===== config.mk =====
export PLATFORM = asap7
export DESIGN_NAME = ex_wb_stage
export DESIGN_NICKNAME = d
export VERILOG_FILES = /design/src/rtl/iitk_mini_mips_pkg.sv /design/src/rtl/ex_wb_stage_hilo_reg.sv /design/src/rtl/ex_wb_stage.sv
export SDC_FILE = /design/constraint.sdc
export NUM_CORES = 1
export LEC_CHECK = 0
export ABC_CLOCK_PERIOD_IN_PS = 270
export BUFFER_PORTS_ARGS = -buffer_cell BUFx2_ASAP7_75t_R
export CAP_MARGIN = 20
export CORE_MARGIN = 1.2
export CORE_UTILIZATION = 52
export CORNER = TC
export DETAILED_ROUTE_END_ITERATION = 8
export PLACE_DENSITY_LB_ADDON = 0.08
export SLEW_MARGIN = 20
export SYNTH_ARGS = -nofsm -noshare
export SYNTH_HDL_FRONTEND = slang
export SYNTH_HIERARCHICAL = 1
export SYNTH_MINIMUM_KEEP_SIZE = 0
export SYNTH_SLANG_ARGS = --single-unit

===== constraint.sdc =====
# times in ps, capacitances in fF
create_clock -name clk -period 270 [get_ports clk]
set_input_delay 13.5 -clock clk [delete_from_list [all_inputs] [get_ports clk]]
set_output_delay 13.5 -clock clk [all_outputs]
set_load 10 [all_outputs]

===== src/rtl/iitk_mini_mips_pkg.sv =====
`default_nettype none
// +------------------------------------------------------------------+
// | Package     : iitk_mini_mips_pkg                                 |
// | Description : Shared constants and types for the EX/WB datapath. |
// | Revision    : 1.0                                                |
// +------------------------------------------------------------------+
package iitk_mini_mips_pkg;

    localparam int HILO_WE_HI = 1;
    localparam int HILO_WE_LO = 0;
    localparam int HILO_W     = 64;

    typedef logic [1:0] hilo_we_t;

endpackage : iitk_mini_mips_pkg
`default_nettype wire


===== src/rtl/ex_wb_stage_hilo_reg.sv =====
`default_nettype none
// +------------------------------------------------------------------+
// | Module      : hilo_reg                                           |
// | Description : Architectural HI/LO pair with per-half writes.     |
// | Revision    : 1.0                                                |
// +------------------------------------------------------------------+
module hilo_reg
    import iitk_mini_mips_pkg::*;
#(
    parameter int PAIR_W = HILO_W
) (
    input  logic              clk,
    input  logic              rst,
    input  hilo_we_t          i_we,
    input  logic [PAIR_W-1:0] i_hilo,
    output logic [PAIR_W-1:0] o_hilo
);

    localparam int c_half_w = PAIR_W / 2;

    logic [c_half_w-1:0] r_hi;
    logic [c_half_w-1:0] r_lo;

    always_ff @(posedge clk) begin
        if (rst) begin
            r_hi <= '0;
            r_lo <= '0;
        end else begin
            if (i_we[HILO_WE_HI]) r_hi <= i_hilo[PAIR_W-1 -: c_half_w];
            if (i_we[HILO_WE_LO]) r_lo <= i_hilo[c_half_w-1:0];
        end
    end

    assign o_hilo = {r_hi, r_lo};

endmodule : hilo_reg
`default_nettype wire


===== src/rtl/ex_wb_stage.sv =====
`default_nettype none
// +------------------------------------------------------------------+
// | Module      : ex_wb_stage                                        |
// | Description : Two-entry skid buffer toward writeback, HI/LO      |
// |               commit and newest-HI/LO forwarding to the ALU.     |
// | Revision    : 1.0                                                |
// +------------------------------------------------------------------+
module ex_wb_stage
    import iitk_mini_mips_pkg::*;
#(
    parameter int DATA_W  = 32,
    parameter int RADDR_W = 5
) (
    input  logic                clk,
    input  logic                rst,
    input  logic                flush,
    input  logic                in_valid,
    output logic                in_ready,
    input  logic [DATA_W-1:0]   in_result,
    input  logic [2*DATA_W-1:0] in_mul,
    input  logic [RADDR_W-1:0]  in_rd,
    input  logic                in_reg_we,
    input  hilo_we_t            in_hilo_we,
    output logic                out_valid,
    input  logic                out_ready,
    output logic [DATA_W-1:0]   out_result,
    output logic [RADDR_W-1:0]  out_rd,
    output logic                out_reg_we,
    output logic [2*DATA_W-1:0] hilo_fwd,
    output logic [2*DATA_W-1:0] hilo_arch
);

    localparam int c_hilo_w = 2 * DATA_W;

    logic                r_main_valid;
    logic [DATA_W-1:0]   r_main_result;
    logic [RADDR_W-1:0]  r_main_rd;
    logic                r_main_reg_we;
    logic [c_hilo_w-1:0] r_main_mul;
    hilo_we_t            r_main_hilo_we;

    logic                r_skid_valid;
    logic [DATA_W-1:0]   r_skid_result;
    logic [RADDR_W-1:0]  r_skid_rd;
    logic                r_skid_reg_we;
    logic [c_hilo_w-1:0] r_skid_mul;
    hilo_we_t            r_skid_hilo_we;

    logic     w_accept;
    logic     w_retire;
    logic     w_main_free;
    hilo_we_t w_commit_we;

    // A flushed accept is dropped, so it never counts as accepted.
    assign w_accept    = in_valid & ~r_skid_valid & ~flush;
    assign w_retire    = r_main_valid & out_ready;
    assign w_main_free = ~r_main_valid | w_retire;
    assign w_commit_we = {2{w_retire & ~flush}} & r_main_hilo_we;

    always_ff @(posedge clk) begin
        if (rst) begin
            r_main_valid <= 1'b0;
            r_skid_valid <= 1'b0;
        end else if (flush) begin
            r_main_valid <= 1'b0;
            r_skid_valid <= 1'b0;
        end else if (w_main_free) begin
            r_main_valid <= r_skid_valid | w_accept;
            r_skid_valid <= 1'b0;
        end else if (w_accept) begin
            r_skid_valid <= 1'b1;
        end
    end

    // Main loads from skid when skid holds data; an accept is impossible then.
    always_ff @(posedge clk) begin
        if (rst) begin
            r_main_result  <= '0;
            r_main_rd      <= '0;
            r_main_reg_we  <= 1'b0;
            r_main_mul     <= '0;
            r_main_hilo_we <= '0;
        end else if (!flush && w_main_free) begin
            if (r_skid_valid) begin
                r_main_result  <= r_skid_result;
                r_main_rd      <= r_skid_rd;
                r_main_reg_we  <= r_skid_reg_we;
                r_main_mul     <= r_skid_mul;
                r_main_hilo_we <= r_skid_hilo_we;
            end else if (w_accept) begin
                r_main_result  <= in_result;
                r_main_rd      <= in_rd;
                r_main_reg_we  <= in_reg_we;
                r_main_mul     <= in_mul;
                r_main_hilo_we <= in_hilo_we;
            end
        end
    end

    always_ff @(posedge clk) begin
        if (rst) begin
            r_skid_result  <= '0;
            r_skid_rd      <= '0;
            r_skid_reg_we  <= 1'b0;
            r_skid_mul     <= '0;
            r_skid_hilo_we <= '0;
        end else if (w_accept && !w_main_free) begin
            r_skid_result  <= in_result;
            r_skid_rd      <= in_rd;
            r_skid_reg_we  <= in_reg_we;
            r_skid_mul     <= in_mul;
            r_skid_hilo_we <= in_hilo_we;
        end
    end

    hilo_reg #(
        .PAIR_W (c_hilo_w)
    ) u_hilo_reg (
        .clk    (clk),
        .rst    (rst),
        .i_we   (w_commit_we),
        .i_hilo (r_main_mul),
        .o_hilo (hilo_arch)
    );

    // Newest writer of one half wins: input, then skid, then main, then arch.
    function automatic logic [DATA_W-1:0] fwd_pick(
        input logic              acc_we,
        input logic [DATA_W-1:0] acc_d,
        input logic              skid_we,
        input logic [DATA_W-1:0] skid_d,
        input logic              main_we,
        input logic [DATA_W-1:0] main_d,
        input logic [DATA_W-1:0] arch_d
    );
        logic [DATA_W-1:0] v;
        v = arch_d;
        if (acc_we)       v = acc_d;
        else if (skid_we) v = skid_d;
        else if (main_we) v = main_d;
        return v;
    endfunction

    assign hilo_fwd = {
        fwd_pick(w_accept & in_hilo_we[HILO_WE_HI], in_mul[c_hilo_w-1 -: DATA_W],
                 r_skid_valid & r_skid_hilo_we[HILO_WE_HI], r_skid_mul[c_hilo_w-1 -: DATA_W],
                 r_main_valid & r_main_hilo_we[HILO_WE_HI], r_main_mul[c_hilo_w-1 -: DATA_W],
                 hilo_arch[c_hilo_w-1 -: DATA_W]),
        fwd_pick(w_accept & in_hilo_we[HILO_WE_LO], in_mul[DATA_W-1:0],
                 r_skid_valid & r_skid_hilo_we[HILO_WE_LO], r_skid_mul[DATA_W-1:0],
                 r_main_valid & r_main_hilo_we[HILO_WE_LO], r_main_mul[DATA_W-1:0],
                 hilo_arch[DATA_W-1:0])
    };

    assign in_ready   = ~r_skid_valid;
    assign out_valid  = r_main_valid;
    assign out_result = r_main_result;
    assign out_rd     = r_main_rd;
    assign out_reg_we = r_main_reg_we;

endmodule : ex_wb_stage
`default_nettype wire


* After elaboration in Yosys (flattened, before gate mapping)
Index checks and enable logic that the tools add are counted.
** Storage, ports and cells
- Bits in registers :: 274
- Bits of input ports :: 109
** Cells by class
- Reduce and logical (&&, ||, !) cells :: 8
- Bitwise operators :: 16
- Mux-type cells :: 16
** Operators by type and width (count)
- 2-to-1 mux 32 bit :: 8
- 2-to-1 mux 64 bit :: 2
- bitwise AND 1 bit :: 10
- 2-to-1 mux 5 bit :: 2
- 2-to-1 mux 2 bit :: 2
- NOT 1 bit :: 3
- OR reduction 3 bit :: 1
- bitwise AND 2 bit :: 1
- logical AND 1 bit :: 2
- logical NOT 1 bit :: 2
- 2-to-1 mux 1 bit :: 2
- bitwise OR 1 bit :: 2
- AND reduction 2 bit :: 1
- nonzero test 2 bit :: 1
- OR reduction 2 bit :: 1

* Logic depth before layout (Yosys ltp)
- Depth after elaboration :: 5
- Gate-level depth with buffers :: 8
- Gate-level depth less buffers :: 5

* By module
Netlist, hierarchy kept.
** Modules (own cells, without submodules)
- ex_wb_stage :: cells an instance 1483, area an instance 174.566 um^2, times used 1
- hilo_reg :: cells an instance 341, area an instance 43.915 um^2, times used 1

* Worst setup path before layout
OpenSTA, ideal clock, no wires.
- Path kind :: register -> register
- From :: reg r_skid_valid
- To :: reg r_skid_rd[3]
- Stages on the path, launching flop included :: 9
- Path slack :: -47.0 ps
- Data arrival time :: 296.9 ps
- Clock period less this slack :: 317.0 ps
- Library setup time :: 20.1 ps
- Cells stage by stage :: DFFHQNx1 > BUFx6f > INVx3 > OR5x1 > BUFx3 > BUFx6f > BUFx3 > NAND2x1 > OA211x2
** Between the ends
- Longest elaborated chain between the ends :: 4
** Ends and longest elaborated chain
- start, declared :: RTL line ex_wb_stage.sv:42 : logic r_skid_valid;
- start signal, assigned :: RTL line ex_wb_stage.sv:63 : r_skid_valid <= 1'b0;
- start signal, assigned :: RTL line ex_wb_stage.sv:66 : r_skid_valid <= 1'b0;
- start signal, assigned :: RTL line ex_wb_stage.sv:69 : r_skid_valid <= 1'b0;
- NOT 1 bit :: RTL line ex_wb_stage.sv:55 : assign w_accept = in_valid & ~r_skid_valid & ~flush;
- bitwise AND 1 bit (2 in a row) :: RTL line ex_wb_stage.sv:55
- logical AND 1 bit :: RTL line ex_wb_stage.sv:107 : end else if (w_accept && !w_main_free) begin
- end signal, assigned :: RTL line ex_wb_stage.sv:109 : r_skid_rd <= in_rd;
- end, declared :: RTL line ex_wb_stage.sv:44 : logic [RADDR_W-1:0] r_skid_rd;
Every way passes these cells.
A chain may end at the register's enable or synchronous reset.

* Worst setup path after layout
- From :: reg r_main_valid, in the netlist out_valid
- To :: out hilo_fwd[19]
** Between the ends
- Longest elaborated chain between the ends :: 4
** Ends and longest elaborated chain
- start, declared :: RTL line ex_wb_stage.sv:35 : logic r_main_valid;
- start signal, assigned :: RTL line ex_wb_stage.sv:68 : r_main_valid <= r_skid_valid | w_accept;
- bitwise AND 1 bit :: RTL line ex_wb_stage.sv:151 : r_main_valid & r_main_hilo_we[HILO_WE_LO], r_main_mul[DATA_W-1:0],
- 2-to-1 mux 32 bit :: RTL line ex_wb_stage.sv:140 : else if (main_we) v = main_d;
- 2-to-1 mux 32 bit :: RTL line ex_wb_stage.sv:139 : else if (skid_we) v = skid_d;
- 2-to-1 mux 32 bit :: RTL line ex_wb_stage.sv:138 : if (acc_we) v = acc_d;
- end, declared :: RTL line ex_wb_stage.sv:29 : output logic [2*DATA_W-1:0] hilo_fwd,
Every way passes these cells.

==> results_dict.tcl <==
set metrics [dict create \
    crit_family "buffers and inverters" \
    drc 0 \
    arrival_ps 372 \
    grt_pass1_vias 17661 \
    seq_area_frac_synth 0.366 \
    postSynthAreaPerCell_um2 0.120 \
    period_needed_ps 385 \
    skew_ps 8.40 \
    power_frac_seq 0.446 \
    finalMaxSlewViolations 0 \
    placed_cell_area_um2 241 \
    failed_checks "negative setup slack" \
    grt-ovfl-total 0 \
    fin_crit_sh 1.43 \
    switching_share 0.255 \
    use_m3 0.273 \
    drive_gt1_frac 0.578 \
    drtIter0Drc 519 \
    final_cell_count_no_fill 2653 \
    fin_ws_ps -115 \
    port-buffer-count 276 \
    grt_start_max_net_pins 68 \
    yosys_warnings 33 \
    min_path_type "input port to flip-flop" \
    worstMarginPinSlew_ps 203 \
    hpwl_mm 3.54 \
    post-route-cell-area_um2 295 \
    core_um2 413 \
    firstDrtPassIters 4 \
    routed_via_density 7.24 \
    rows 75 \
    p_comb_frac 0.172 \
    cp_max_fo 10 \
    clk_pin_slew_worst_paths_ps 16 \
    cts_root_buffer "BUFx4" \
    gp_congestion 0.566 \
    tns_ps -17307 \
    grt.m2_usage 0.297 \
    busiest_layer "M2" \
    cts_tree "done" \
    wl_m3_mm 3.01 \
    initial_utilization 0.529 \
    ios 277 \
    fmax_mhz 2600 \
    synth_top_area_cell "DFFHQNx1" \
    syn_area_um2 218 \
    synth_cell_types 22 \
    area_delta_synth_final_pct 35.2 \
    dp_cells 2181 \
    wl_mm 6.18 \
    path_common_cell "BUFx6f" \
    p_leak_uw 0.357 \
    wl_m4_um 678 \
    fp.dieH_um 22.9 \
    cpPeakStageDelay_ps 70 \
    finalHoldViolCount 0 \
    path_cells "BUFx6f -> NOR2x2 -> BUFx6f -> AO21x1 -> OR3x1 -> OA211x2 -> BUFx6f" \
    ant_nets 0 \
    antennaDiodeCount 0 \
    rsz0062_at_grt "yes" \
    outcome "complete, but fails checks" \
    die_w_um 22.9 \
    use_m4 0.0411 \
    power.total_uw 2850 \
    cp-end-kind "primary output" \
    cts_made_buffers 36 \
    grt_util_all_layers 0.132 \
    grt_pass1_wl_mm 9.17 \
    max_slew_margin 0.367 \
    clock_path_buffers 3 \
    internal_power_uw 2120 \
    power_switching_uw 727 \
    synthCells 1824 \
    setup_viol 337 \
    htreeDepth 2 \
    synth_nets 1933 \
    startpoint_type "flip-flop" \
    critPathKind "flip-flop to primary output" \
    vias 19199 \
    vdd_drop_max_v 0.00456 \
    crit_buf_inv 3 \
    clkSinkCount 274 \
    place_ws_ps -17.5 \
    p_clk_frac 0.382 \
    drt-m2-wl_mm 2.30 \
    dieArea_um2 524 \
    synth_seq_cells 274 \
    synth.area.top_cells "DFFHQNx1 (37%), OA211x2 (14%), NAND2x1 (11%)" \
    drv_cap 0 \
    insertion_delay_ps 99 \
    slowest_stage "DFFHQNx2" \
    wl_per_cell_um 2.33 \
    p_per_area_mw_per_mm2 9650 \
    worst_ep_required_time_ps 257 \
    fin_nets 2584 \
    synth_top_area_frac 0.366 \
]
[cells in the mapped netlist]
library cell and count:
OR5x1 1, INVx3 1, NOR2x1 108, DFFHQNx1 274
OA211x2 270, AOI211x1 1, AND3x1 6, OR2x2 128
OR2x4 4, NAND2x1 271, AO21x1 64, BUFx12f 8
INVx1 236, BUFx6f 12, BUFx3 13, AOI21x1 66
OR3x1 64, OA21x2 167, BUFx4f 12, BUFx2 113
AND2x2 3, OAI21x1 2
[cell families after synthesis]
family,after synthesis,share of synthesized area
simple gates,585,0.235
flops,274,0.366
buf+inv,395,0.115
compound gates,570,0.285
[worst register-to-register path, stage by stage (launching register included)]
cell	delay (ps)
DFFHQNx2	70
BUFx6f	28
NOR2x2	23
BUFx6f	30
BUFx6f	18
BUFx6f	15
BUFx6f	16
AND3x4	35
BUFx6f	24
BUFx6f	18
OR2x2	24
AOI21x1	12
[flip-flops by register name, summed over array words and instances (netlist names), 2 cells and up]
signal,count
r_main_hilo_we,2
r_skid_mul,64
r_main_mul,64
u_hilo_reg/r_hi,32
r_skid_rd,5
out_rd,5
r_skid_result,32
r_skid_hilo_we,2
u_hilo_reg/r_lo,32
out_result,32
[final cells by class]
type | instances | area (um^2)
clock buffer | 66 | 9.39
timing repair buffer | 769 | 75.3
sequential | 274 | 79.9
multi-input combinational | 1157 | 116
inverter | 237 | 10.5
fill | 2040 | 118
tap | 150 | 4.37
[cell usage in the layout, fill, tap and decap left out, drive strengths merged]
cell type    n
AND2         3
OA211      270
DFFHQN     274
AO21        64
BUF        835
AND3         8
OAI21        2
OR3         64
INV        237
OA21       167
AOI21       66
OR5          1
NAND2      271
OR2        132
AOI211       1
NOR2       108
[per-stage QoR]
step	hold slack, ps	utilization
4_1_cts	0.120	0.692
3_3_place_gp	49.2	0.582
2_1_floorplan	8.21	-
5_1_grt	-2.36	0.715
6_report	0.518	0.715
3_5_place_dp	50.6	0.582
[power by group through the flow]
stage	logic, uW	clock network [uW]	registers [uW]
5_1_grt	507	1140	1270
4_1_cts	468	1090	1270
3_5_place_dp	357	0	1310
6_report	491	1090	1270
3_3_place_gp	356	0	1310
2_1_floorplan	268	0	1310
[per-layer routing]
metal	share of wire	up-vias
M1	-	7323
M2	0.37	10287
M3	0.49	1379
M4	0.11	210
M5	0.032	0
M6	0	0
M7	0	-
[timing repair]
| action | 4_1_cts | 5_1_grt |
|---|---|---|
| hold buffers | 324 | 22 |
| gates resized for setup | 293 | 73 |
| pin swaps | 9 | 48 |
| setup endpoints to repair | 298 | 338 |
| endpoints found under the hold margin | 274 | 28 |
| gates cloned | 21 | 22 |
| setup buffers | 8 | 11 |
[worst paths after layout]
check,from,end,slack (ps),depth (start not counted)
setup / recovery,out_valid$_SDFFE_PP0P_,hilo_fwd[19],-115,7
hold / removal,rst,u_hilo_reg/r_lo[18]$_SDFFE_PP0P_,0.5,4
setup reg to reg,out_valid$_SDFFE_PP0P_,u_hilo_reg/r_hi[3]$_SDFFE_PP0P_,-63,11
hold reg to reg,u_hilo_reg/r_lo[24]$_SDFFE_PP0P_,u_hilo_reg/r_lo[24]$_SDFFE_PP0P_,67,2
(Power assumes the default switching activity.)
